## src/rtl/ram_rd_ctrl_if.sv

```systemverilog
// Signal bundle for ram_rd_ctrl: transfer control, RAM port-B read bus and
// the valid/ready output stream. The controller uses the master modport; the
// requester, RAM and downstream consumer together form the slave side.
interface ram_rd_ctrl_if #(
  parameter int ADDR_W = 8,
  parameter int DATA_W = 8
);
  logic              start;
  logic [ADDR_W-1:0] start_addr;
  logic [ADDR_W:0]   rd_len;
  logic              busy;
  logic              done;
  logic              ram_enb;
  logic [ADDR_W-1:0] ram_addrb;
  logic [DATA_W-1:0] ram_doutb;
  logic [DATA_W-1:0] m_data;
  logic              m_valid;
  logic              m_ready;

  // Controller view.
  modport master (
    input  start, start_addr, rd_len, ram_doutb, m_ready,
    output busy, done, ram_enb, ram_addrb, m_data, m_valid
  );

  // Environment view: requester, RAM port B and stream consumer.
  modport slave (
    output start, start_addr, rd_len, ram_doutb, m_ready,
    input  busy, done, ram_enb, ram_addrb, m_data, m_valid
  );
endinterface

```

## src/rtl/ram_rd_ctrl.sv

```systemverilog
// Read-side controller for the simple dual-port block RAM (port B).
// On start it sweeps a wrapping address range, tracks reads in flight through
// the RAM's fixed read latency, and buffers returned words in a small FIFO that
// feeds a valid/ready stream. Reads are only issued while buffer credit exists,
// so the FIFO can never overflow under any amount of backpressure.
module ram_rd_ctrl #(
  parameter int ADDR_W     = 8,
  parameter int DATA_W     = 8,
  parameter int RD_LAT     = 1,
  parameter int FIFO_DEPTH = 4
) (
  input  logic          sys_clk,
  input  logic          sys_rst,
  ram_rd_ctrl_if.master bus
);

  localparam int LEN_W = ADDR_W + 1;
  localparam int PTR_W = $clog2(FIFO_DEPTH);
  // Wide enough for FIFO occupancy plus every read in flight.
  localparam int CNT_W = $clog2(FIFO_DEPTH + RD_LAT + 1);

  typedef enum logic [1:0] {
    ST_IDLE  = 2'd0,
    ST_READ  = 2'd1,
    ST_DRAIN = 2'd2,
    ST_DONE  = 2'd3
  } state_e;

  state_e            state_q, state_d;
  logic [ADDR_W-1:0] addr_q, addr_d;          // next address to issue
  logic [LEN_W-1:0]  rem_q, rem_d;            // reads not yet issued
  logic              ram_enb_q, ram_enb_d;
  logic [ADDR_W-1:0] ram_addrb_q, ram_addrb_d;
  logic [RD_LAT-1:0] vld_q, vld_d;            // in-flight read tracker
  logic [PTR_W-1:0]  wr_ptr_q, wr_ptr_d;
  logic [PTR_W-1:0]  rd_ptr_q, rd_ptr_d;
  logic [CNT_W-1:0]  fifo_count_q, fifo_count_d;
  logic [DATA_W-1:0] fifo_mem_q [FIFO_DEPTH];

  logic              push;
  logic              pop;
  logic              m_valid;
  logic [CNT_W-1:0]  inflight_d;
  logic              credit_ok;

  assign push    = vld_q[RD_LAT-1];
  assign m_valid = (fifo_count_q != '0);
  assign pop     = m_valid && bus.m_ready;

  // Next-cycle occupancy of the latency tracker and FIFO, and the resulting credit.
  always_comb begin
    // NOTE: every variable gets a default before any branch so no latch is inferred.
    vld_d    = '0;
    vld_d[0] = ram_enb_q;
    for (int i = 1; i < RD_LAT; i++) begin
      vld_d[i] = vld_q[i-1];
    end

    wr_ptr_d = push ? wr_ptr_q + PTR_W'(1) : wr_ptr_q;
    rd_ptr_d = pop  ? rd_ptr_q + PTR_W'(1) : rd_ptr_q;

    fifo_count_d = fifo_count_q;
    if (push && !pop) begin
      fifo_count_d = fifo_count_q + CNT_W'(1);
    end else if (!push && pop) begin
      fifo_count_d = fifo_count_q - CNT_W'(1);
    end

    inflight_d = '0;
    for (int i = 0; i < RD_LAT; i++) begin
      inflight_d = inflight_d + CNT_W'(vld_d[i]);
    end

    // A read issued next cycle must still find a free FIFO slot when it returns.
    credit_ok = (inflight_d + fifo_count_d) < CNT_W'(FIFO_DEPTH);
  end

  // Transfer FSM: next state, issue decision and address/length bookkeeping.
  always_comb begin
    state_d     = state_q;
    addr_d      = addr_q;
    rem_d       = rem_q;
    ram_enb_d   = 1'b0;
    ram_addrb_d = ram_addrb_q;

    case (state_q)
      ST_IDLE: begin
        if (bus.start) begin
          if (bus.rd_len == '0) begin
            state_d = ST_DONE;
          end else begin
            // The FIFO is always empty in IDLE, so the first read needs no credit check.
            state_d     = ST_READ;
            ram_enb_d   = 1'b1;
            ram_addrb_d = bus.start_addr;
            addr_d      = bus.start_addr + ADDR_W'(1);
            rem_d       = bus.rd_len - LEN_W'(1);
          end
        end
      end
      ST_READ: begin
        if (rem_q == '0) begin
          state_d = ST_DRAIN;
        end else if (credit_ok) begin
          ram_enb_d   = 1'b1;
          ram_addrb_d = addr_q;
          addr_d      = addr_q + ADDR_W'(1);
          rem_d       = rem_q - LEN_W'(1);
        end
      end
      ST_DRAIN: begin
        // Leave once nothing is in flight and this cycle's pop empties the FIFO.
        if (inflight_d == '0 && fifo_count_d == '0) begin
          state_d = ST_DONE;
        end
      end
      ST_DONE: begin
        state_d = ST_IDLE;
      end
      default: begin
        state_d = ST_IDLE;
      end
    endcase
  end

  // Control and pointer registers; reset flushes the FIFO and drops in-flight reads.
  always_ff @(posedge sys_clk or posedge sys_rst) begin
    // NOTE: sequential state uses non-blocking assignments so all flops update together.
    if (sys_rst) begin
      state_q      <= ST_IDLE;
      addr_q       <= '0;
      rem_q        <= '0;
      ram_enb_q    <= 1'b0;
      ram_addrb_q  <= '0;
      vld_q        <= '0;
      wr_ptr_q     <= '0;
      rd_ptr_q     <= '0;
      fifo_count_q <= '0;
    end else begin
      state_q      <= state_d;
      addr_q       <= addr_d;
      rem_q        <= rem_d;
      ram_enb_q    <= ram_enb_d;
      ram_addrb_q  <= ram_addrb_d;
      vld_q        <= vld_d;
      wr_ptr_q     <= wr_ptr_d;
      rd_ptr_q     <= rd_ptr_d;
      fifo_count_q <= fifo_count_d;
    end
  end

  // FIFO storage: a word is written when its read exits the latency tracker.
  always_ff @(posedge sys_clk) begin
    // NOTE: storage is not reset; validity comes from the reset count and pointers.
    if (push) begin
      fifo_mem_q[wr_ptr_q] <= bus.ram_doutb;
    end
  end

  assign bus.busy      = (state_q != ST_IDLE);
  assign bus.done      = (state_q == ST_DONE);
  assign bus.ram_enb   = ram_enb_q;
  assign bus.ram_addrb = ram_addrb_q;
  assign bus.m_valid   = m_valid;
  // Forced to zero while empty so the stream data is clean out of reset.
  assign bus.m_data    = m_valid ? fifo_mem_q[rd_ptr_q] : '0;

endmodule

```

## src/flat_wrapper.sv

```systemverilog
// flat-port wrapper written by rule: the top's interface ports become plain ports
module ram_rd_ctrl_flat 
#(
  parameter int ADDR_W     = 8,
  parameter int DATA_W     = 8,
  parameter int RD_LAT     = 1,
  parameter int FIFO_DEPTH = 4
)
  (sys_clk, sys_rst, bus_start, bus_start_addr, bus_rd_len, bus_ram_doutb, bus_m_ready, bus_busy, bus_done, bus_ram_enb, bus_ram_addrb, bus_m_data, bus_m_valid);
  ram_rd_ctrl_if #(.ADDR_W(ADDR_W), .DATA_W(DATA_W)) bus_i ();
  input  logic sys_clk;
  input  logic sys_rst;
  input wire logic [$bits(bus_i.start)-1:0] bus_start;
  input wire logic [$bits(bus_i.start_addr)-1:0] bus_start_addr;
  input wire logic [$bits(bus_i.rd_len)-1:0] bus_rd_len;
  input wire logic [$bits(bus_i.ram_doutb)-1:0] bus_ram_doutb;
  input wire logic [$bits(bus_i.m_ready)-1:0] bus_m_ready;
  output wire logic [$bits(bus_i.busy)-1:0] bus_busy;
  output wire logic [$bits(bus_i.done)-1:0] bus_done;
  output wire logic [$bits(bus_i.ram_enb)-1:0] bus_ram_enb;
  output wire logic [$bits(bus_i.ram_addrb)-1:0] bus_ram_addrb;
  output wire logic [$bits(bus_i.m_data)-1:0] bus_m_data;
  output wire logic [$bits(bus_i.m_valid)-1:0] bus_m_valid;
  assign bus_i.start = bus_start;
  assign bus_i.start_addr = bus_start_addr;
  assign bus_i.rd_len = bus_rd_len;
  assign bus_i.ram_doutb = bus_ram_doutb;
  assign bus_i.m_ready = bus_m_ready;
  assign bus_busy = bus_i.busy;
  assign bus_done = bus_i.done;
  assign bus_ram_enb = bus_i.ram_enb;
  assign bus_ram_addrb = bus_i.ram_addrb;
  assign bus_m_data = bus_i.m_data;
  assign bus_m_valid = bus_i.m_valid;
  ram_rd_ctrl #(.ADDR_W(ADDR_W), .DATA_W(DATA_W), .RD_LAT(RD_LAT), .FIFO_DEPTH(FIFO_DEPTH)) u_core (.sys_clk(sys_clk), .sys_rst(sys_rst), .bus(bus_i));
endmodule
```

## config.mk

```make
export PLATFORM = asap7
export DESIGN_NAME = ram_rd_ctrl_flat
export DESIGN_NICKNAME = d
export VERILOG_FILES = /design/src/rtl/ram_rd_ctrl_if.sv /design/src/rtl/ram_rd_ctrl.sv /design/src/flat_wrapper.sv
export SDC_FILE = /design/constraint.sdc
export NUM_CORES = 1
export LEC_CHECK = 0
export ABC_CLOCK_PERIOD_IN_PS = 299
export BUFFER_PORTS_ARGS = -buffer_cell BUFx4_ASAP7_75t_R
export CAP_MARGIN = 40
export CORE_ASPECT_RATIO = 1.25
export CORE_MARGIN = 2
export CORE_UTILIZATION = 53
export CORNER = TC
export DETAILED_ROUTE_END_ITERATION = 12
export GPL_ROUTABILITY_DRIVEN = 0
export GPL_TIMING_DRIVEN = 0
export PLACE_DENSITY = 0.78
export SLEW_MARGIN = 20
export SYNTH_ARGS = -nofsm -noshare
export SYNTH_HDL_FRONTEND = slang
export SYNTH_SLANG_ARGS = --single-unit
```

## constraint.sdc

```tcl
# times in ps, capacitances in fF
create_clock -name sys_clk -period 299 [get_ports sys_clk]
set_input_delay 29.9 -clock sys_clk [delete_from_list [all_inputs] [get_ports sys_clk]]
set_output_delay 29.9 -clock sys_clk [all_outputs]
set_load 0.5 [all_outputs]
```

## Word level (Yosys, flattened, before mapping)

Memory sizes are Yosys's and may differ from the RTL's.
Cells that the tools add are included.

| storage, ports and cells | value |
|---|---|
| register bits after elaboration | 36 |
| memory bits (writable) | 32 |
| output and inout bits | 20 |
| memories kept | 1 |

Memories:

| memory | words | width | read ports | clocked after memory_dff | wr ports | line | text |
|---|---|---|---|---|---|---|---|
| u_core.fifo_mem_q | 4 | 8 | 1 | 0 | 1 | ram_rd_ctrl.sv:38 | `logic [DATA_W-1:0] fifo_mem_q [FIFO_DEPTH];` |

| operators by class | value |
|---|---|
| add/sub/neg operators | 9 |
| $lt $le $gt $ge | 1 |
| equality and inequality tests | 9 |
| muxes and demuxes | 30 |
| reduce and logical (&&, ||, !) cells | 16 |

Operator list:

| kind | number |
|---|---|
| two-way mux 8 bit | 9 |
| two-way mux 9 bit | 4 |
| case mux 8 bit (2 select lines) | 2 |
| zero test 9 bit | 2 |
| case mux 9 bit (2 select lines) | 1 |
| subtractor 9 x 1 -> 9 bit (second input constant) | 2 |
| adder 8 x 1 -> 8 bit (second input constant) | 2 |
| two-way mux 2 bit | 4 |
| case mux 2 bit (4 select lines) | 1 |
| zero test 3 bit | 2 |
| two-way mux 1 bit | 6 |
| two-way mux 3 bit | 2 |
| != test 2 x 1 -> 1 bit (second input constant) | 3 |
| != test 2 bit (second input constant) | 3 |
| AND reduction 5 bit | 1 |
| adder 2 x 1 -> 2 bit (second input constant) | 2 |
| == test 2 bit (second input constant) | 2 |
| logical AND 1 bit | 4 |
| nonzero test 2 bit | 2 |
| adder 1 x 3 -> 3 bit | 1 |
| adder 3 x 1 -> 3 bit (second input constant) | 1 |
| < comparator 3 bit (second input constant) | 1 |
| AND reduction 3 bit | 1 |
| nonzero test 3 bit | 1 |
| other kinds (5) | 6 |

## Depth between registers and ports, before layout

Gate-level depths: netlist of the first run.

| logic depth | value |
|---|---|
| depth after elaboration | 10 |
| gate-level depth with buffers | 10 |
| gate-level depth less buffers | 7 |

## Least setup slack after synthesis of the first run

Ideal clock, no wire load.

| timing | value |
|---|---|
| path kind | reg2reg |
| start | reg u_core.fifo_count_q[0] |
| end | reg u_core.addr_q[1] |
| arrival | 273.9 ps |
| required time | 270.4 ps |
| path slack | -3.5 ps |
| stages on the path, launching flop included | 10 |
| path through | DFFASRHQNx1 -> BUFx4f -> MAJx2 -> OA21x2 -> OR3x1 -> AOI21x1 -> INVx2 -> BUFx6f -> OA211x2 -> OAI21x1 |

| between the ends | value |
|---|---|
| cells in the longest elaborated chain, start to end | 9 |

RTL lines:

| what | line | text |
|---|---|---|
| start: declaration | ram_rd_ctrl.sv:37 | `logic [CNT_W-1:0] fifo_count_q, fifo_count_d;` |
| start signal: assignment | ram_rd_ctrl.sv:148 | `fifo_count_q <= fifo_count_d;` |
| parallel branches: the longest is 4 deep, another holds subtractor 3 x 1 -> 3 bit | n/a |  |
| two-way mux 3 bit (*) | ram_rd_ctrl.sv:63 | `if (push && !pop) begin` |
| adder 1 x 3 -> 3 bit (*) | ram_rd_ctrl.sv:75 | `credit_ok = (inflight_d + fifo_count_d) < CNT_W'(FIFO_DEPTH);` |
| < comparator 3 bit (*) | ram_rd_ctrl.sv:75 |  |
| != test 2 x 1 -> 1 bit (no line) (*) | n/a |  |
| AND reduction 5 bit (no line) (*) | n/a |  |
| end signal: assignment | ram_rd_ctrl.sv:141 | `addr_q <= addr_d;` |
| end: declaration | ram_rd_ctrl.sv:30 | `logic [ADDR_W-1:0] addr_q, addr_d;` |

Mark *: on every way between the ends.
A chain may end at the register's enable or synchronous reset.

## Worst setup path after layout of the first run

| timing | value |
|---|---|
| start | reg u_core.state_q[0] |
| end | reg u_core.rem_q[4] |

| between the ends | value |
|---|---|
| cells in the longest elaborated chain, start to end | 3 |

RTL lines:

| what | line | text |
|---|---|---|
| start: declaration | ram_rd_ctrl.sv:29 | `state_e state_q, state_d;` |
| start signal: assignment | ram_rd_ctrl.sv:140 | `state_q <= state_d;` |
| == test 2 x 1 -> 1 bit or zero test 2 bit (tied branches) | ram_rd_ctrl.sv:86 | `case (state_q)` |
| != test 2 x 1 -> 1 bit (no line), or another cell as far along | n/a |  |
| AND reduction 5 bit (no line) | n/a |  |
| end signal: assignment | ram_rd_ctrl.sv:142 | `rem_q <= rem_d;` |
| end: declaration | ram_rd_ctrl.sv:31 | `logic [LEN_W-1:0] rem_q, rem_d;` |

Parallel ways exist; a longest one is shown, timed or not.

==> results of run 1 <==
-- registers in the layout, summed over array words and instances (netlist names) --
register              count
u_core.bus.ram_enb        1
u_core.rem_q              9
u_core.bus.ram_addrb      8
u_core.rd_ptr_q           2
u_core.fifo_mem_q        32
u_core.addr_q             8
u_core.push               1
u_core.wr_ptr_q           2
u_core.fifo_count_q       3
u_core.state_q            2
-- placed cells by master, fill, tap and decap left out, types with 12 or more instances in the layout --
master,synthesis,final
OA21x2,32,32
AND3x1,15,15
XNOR2x2,12,12
DFFASRHQNx1,36,36
OR3x1,14,14
AO21x1,48,48
OA211x2,22,22
NOR2x1,39,37
NAND2x1,43,35
TIEHIx1,1,36
BUFx4,0,50
INVx1,41,40
BUFx2,20,25
DFFHQNx1,32,32
BUFx6f,2,18
-- final cells by class --
| class | count | area share (%) |
|---|---|---|
| multi-input combinational | 283 | 41.2 |
| sequential | 68 | 32.6 |
| timing repair buffer | 70 | 10.4 |
| buffer | 29 | 4.77 |
| tap | 82 | 3.39 |
| inverter | 43 | 2.75 |
| clock buffer | 15 | 2.62 |
| tie | 36 | 2.23 |
| clock inverter | 1 | 0.0620 |
-- repair_timing --
action / 4_1_cts / 5_1_grt
hold buffers: 8 / 0
hold endpoints to repair: 32 / 0
setup buffers: 12 / 0
pin swaps: 5 / 17
setup endpoints to repair: 25 / 30
gates resized for setup: 19 / 29
gates cloned: 1 / 2
-- worst max path at each step --
stage / start / to / cells past startpoint
6_report: u_core.state_q[0] / u_core.rem_q[4] / 7
4_1_cts: u_core.fifo_count_q[0] / u_core.rem_q[1] / 10
3_3_place_gp: u_core.state_q[0] / u_core.addr_q[1] / 8
5_1_grt: u_core.push / u_core.rem_q[1] / 10
3_5_place_dp: u_core.push / u_core.addr_q[1] / 9
2_1_floorplan: u_core.push / u_core.addr_q[1] / 9
-- per-layer routing --
layer / up-vias / global-route usage (%) / wire length [um]
M6: 0 / 0 / 0
M5: 2 / 2.39 / 33
M3: 208 / 14.8 / 618
M2: 2231 / 14.1 / 412
M7: - / 0 / 0
M4: 35 / 2.00 / 103
M1: 1612 / - / -
-- cell families after synthesis --
kind of cell               Yosys count  share of synthesized area, %
DFF                                 68                          41.0
buffers and inverters               72                          8.05
and+or+nand+nor                    141                          22.7
AOI/OAI and AO/OA                  125                          23.3
other                                1                        0.0781
xor gates and xnor gates            16                          4.61
adders and majority gates            1                         0.234
-- critical path, stage by stage (launching register included) --
cell and delay (ps):
DFFASRHQNx1 77, BUFx2 44, OR3x1 40, AOI211x1 34
BUFx3 31, NAND2x1 11, XNOR2x2 29, AO21x1 18
-- power groups by stage --
stage	clock network (uW)	logic (uW)	registers (uW)
finish	204	1250	601
global route	215	1310	609
CTS	206	1190	597
detailed placement	0	1090	611
global placement	0	1090	608
floorplan	0	894	597
-- metrics by stage --
stage               instances  hold WS (ps)
finish                    627          7.83
detailed placement        588          58.3
global placement          588          58.0
CTS                       625          8.77
floorplan                 459          38.1
global route              627          9.17
==> results.yml, run 1 <==
placement:
  port-buffer-count: 47
  place_ws_ps: -12.4
  dp_hpwl_um: 847
  dpl-instance-area_um2: 64.8
critical_path:
  path_class: "flop to flop"
  path_max_fanout: 10
  crit_required_ps: 343
  arrival_ps: 347
  rrSetupSlack_ps: -4
  r2r_cells: 7
  r2r-start: "u_core.state_q[0]"
  cp-start-kind: "flop"
  critPathCaptureType: "flop"
  worst_r2r_endpoint: "u_core.rem_q[4]"
timing:
  max-slew-margin-rel_pct: 51.3
  finalHoldViolations: 0
  fin_tns_setup_ps: -31.9
  fin_crit_sh_pct: 101
  rsz0062_at_grt: "true"
  worst_slew_pin_slew_ps: 156
  slew_viol_final: 0
  finalSetupViolCount: 13
  fin_crit_ps: 303
  setup_ws_ps: -4.43
  finClkSkew_ps: 4.62
  max_freq_mhz: 3300
final_layout:
  diodes: 0
  finalInstanceArea_um2: 70.6
  nNetsFinal: 569
  final_util_pct: 69.8
  multi_input_comb_area_um2: 29.0
  ff_latch_area_um2: 23.0
  drive_gt1_share_pct: 39.6
  fillers: 540
  area_growth_syn_to_layout_pct: 26.0
pwr:
  power_uw: 2060
  swShare_pct: 36.3
  pwr-share-seq_pct: 29.2
  combPwrFrac_pct: 60.9
  p_per_area_nw_per_um2: 29100
  power.net_switching_uw: 746
  internal-power_uw: 1310
  peakVddDrop_uv: 7950
  clkPwrFrac_pct: 9.9
  p_leak_uw: 0.0540
route:
  drt-total-wl_um: 1170
  routed-via-count: 4088
  drt_iter0_drc: 86
  viasPerCell: 6.52
  drt-wirelength-per-cell_um: 1.86
  dr.pass1.iters: 4
  remaining_drc_errors: 0
  route.antenna.remaining_nets: 0
synth:
  synth_cell_type_count: 36
  synthArstFlopShare_pct: 52.9
  syn-cell-area_um2: 56.0
  synthCells: 424
  synthFlopType: "DFFASRHQNx1"
  ys_ff_latch: 68
  yosysMostFrequentCell: "AO21x1"
  yosysTopAreaCellShare_pct: 24.4
  yosysWarnings: 1
  yosys.area.top_type: "DFFASRHQNx1"
  synth_seq_area_share_pct: 41.0
  synth_area_leaders: "DFFASRHQNx1 24%, DFFHQNx1 17%, AO21x1 7.5%, NAND2x1 6.7%, NOR2x1 6.1%"
  synthTopCellsByCount: "48 x AO21x1, 43 x NAND2x1, 41 x INVx1, 39 x NOR2x1, 36 x DFFASRHQNx1"
  avgSynthCellArea_um2: 0.132
die:
  fp.dieH_um: 15.5
  num_io_pins: 49
  coreArea_um2: 101
  start_util_pct: 55.4
  die_x_um: 13.2
  rows: 41
  dieArea_um2: 204
cts:
  clock-sinks: 68
  cts_tree: "done"
  cts_max_level: 3
  clk_latency_ps: 62
  cts_root_buffer: "BUFx4"
  cts_buffers: 9
  ctsLongestPathBuffers: 2
  clkSlewWorstSetupHoldPaths_ps: 21
outcome:
  status: "complete, but fails checks"
  violations: "negative setup slack"
global_routing:
  grt_max_degree: 37
  overflow: 0
  grt_pass1_vias: 3893
  grt_pass1_wl_um: 1850
  grt_use_total_pct: 6.87
hold_path:
  hold_path.class: "input port to async pin"
run:
  drv_cap: 0
(Power assumes the default switching activity.)
==> inputs of run 2 (changes only) <==
BUFFER_PORTS_ARGS = -buffer_cell BUFx3_ASAP7_75t_R   (was -buffer_cell BUFx4_ASAP7_75t_R)
PLACE_DENSITY = default   (was 0.78)
PLACE_DENSITY_LB_ADDON = 0.3   (was default)
REMOVE_ABC_BUFFERS = 1   (was default)
==> results.yml, run 2 (synthesis results as in run 1) <==
pwr:
  combPwrFrac_pct: 59.8
  clkPwrFrac_pct: 10.1
  p_per_area_nw_per_um2: 28900
  internal-power_uw: 1260
  swShare_pct: 37.2
  p_leak_uw: 0.0522
  peakVddDrop_uv: 9040
  power.net_switching_uw: 745
  power_uw: 2000
  pwr-share-seq_pct: 30.1
critical_path:
  path_max_fanout: 7
  crit_slowest_cell: "DFFASRHQNx1"
  crit_required_ps: 343
  rrSetupSlack_ps: -4
  arrival_ps: 347
  worstPathCellList: "BUFx3, MAJx2, OA21x2, OR3x1, AOI21x1, BUFx6f, INVx6, BUFx12f, OA21x2, OAI21x1"
  critPathCaptureType: "flop"
  max_stage_delay_ps: 63
  cp-start-kind: "flop"
  path_class: "flop to flop"
  cp_num_buf_inv: 4
  cpMostUsedCell: "OA21x2"
  crit_family: "buffers and inverters"
cts:
  cts_max_level: 3
  cts_tree: "done"
  clock-sinks: 68
  ctsLongestPathBuffers: 2
  clk_latency_ps: 63
  clkSlewWorstSetupHoldPaths_ps: 23
  cts_root_buffer: "BUFx4"
  cts_buffers: 9
route:
  route.antenna.remaining_nets: 0
  drt-wirelength-per-cell_um: 1.84
  m3WireLength_um: 595
  drt-total-wl_um: 1150
  remaining_drc_errors: 0
  routed-via-count: 4093
  viasPerCell: 6.55
  drt_iter0_drc: 52
  wl_m4_um: 106
  dr.pass1.iters: 4
  wl_m2_um: 411
final_layout:
  final_util_pct: 68.5
  ff_latch_area_um2: 23.0
  drive_gt1_share_pct: 39.0
  reg_top3: "u_core.fifo_mem_q: 32 flops, u_core.rem_q: 9 flops"
  multi_input_comb_area_um2: 28.8
  final_common_cell: "BUFx3"
  largest_reg_flops: 32
  top_register: "u_core.fifo_mem_q"
  area_growth_syn_to_layout_pct: 23.7
  final_cell_mix: "73 x BUFx3, 48 x AO21x1, 41 x NAND2x1"
  finalInstanceArea_um2: 69.2
  nNetsFinal: 567
  fillers: 528
  diodes: 0
placement:
  dp_hpwl_um: 743
  port-buffer-count: 48
  dpl-instance-area_um2: 61.8
  place_ws_ps: -329
timing:
  fin_crit_ps: 303
  finalHoldViolations: 0
  max-slew-margin-rel_pct: 49.4
  slew_viol_final: 0
  holdWs_ps: 0.892
  finClkSkew_ps: 4.34
  max_freq_mhz: 3300
  worst_slew_pin_slew_ps: 162
  setup_ws_ps: -4.06
  finalSetupViolCount: 9
  rsz0062_at_grt: "true"
  fin_crit_sh_pct: 101
die:
  start_util_pct: 55.4
  die_x_um: 13.2
  num_io_pins: 49
  coreArea_um2: 101
  fp.dieH_um: 15.5
  dieArea_um2: 204
  rows: 41
global_routing:
  grt_use_total_pct: 6.65
  grt_max_degree: 37
  overflow: 0
  grt_pass1_vias: 3813
  grt_pass1_wl_um: 1810
run:
  drv_cap: 0
outcome:
  violations: "negative setup slack"
  status: "complete, but fails checks"
hold_path:
  hold_path.class: "input port to async pin"
==> run 2: layout make-up <==
class                           count  area share, %
Multi-Input combinational cell    283           41.6
Sequential cell                    68           33.2
Timing Repair Buffer               96           13.8
Tap cell                           82           3.45
Inverter                           43           2.95
Tie cell                           36           2.27
Clock buffer                       11           2.13
Clock inverter                      5          0.569
Timing Repair inverter              1          0.105
==> run 2: per-layer routing <==
metal | GRT usage (%) | vias up | share of wire [%]
M1 | - | 1606 | -
M2 | 13.6 | 2212 | 36
M3 | 14.3 | 236 | 52
M4 | 2.21 | 39 | 9.2
M5 | 2.20 | 0 | 3.5
M6 | 0 | 0 | 0
M7 | 0 | - | 0
==> run 2: path summary, 6_finish.rpt <==
check | startpoint | end | cells past startpoint
setup / recovery | u_core.fifo_count_q[0] | u_core.rem_q[1] | 10
hold / removal | sys_rst | u_core.bus.ram_enb | 2
setup reg to reg | u_core.fifo_count_q[0] | u_core.rem_q[1] | 10
hold reg to reg | u_core.bus.ram_addrb[1] | u_core.bus.ram_addrb[1] | 1
max in group asynchronous | sys_rst | u_core.bus.ram_addrb[5] | 2
min in group sys_clk | bus_start | u_core.state_q[0] | 3
==> run 2: timing repair <==
action	in CTS	in global routing
gates resized for setup	12	13
pin swaps	6	1
setup buffers	31	4
endpoints found under the hold margin	32	1
setup endpoints to repair	37	30
gates cloned	2	1
hold buffers	8	1
==> run 2: power by group through the flow <==
| stage | logic, uW | clock network [uW] | registers (uW) |
|---|---|---|---|
| final | 1200 | 203 | 602 |
| after global routing | 1250 | 214 | 610 |
| after CTS | 1140 | 204 | 607 |
| after detailed placement | 946 | 0 | 659 |
| after global placement | 913 | 0 | 673 |
| after floorplan | 754 | 0 | 652 |
==> run 2: through the flow <==
step                      cells  TNS [ps]
after floorplan             430     -4860
after global placement      560     -7297
after detailed placement    562     -7308
after CTS                   619     -8.69
after global routing        625      -132
final                       625     -11.0
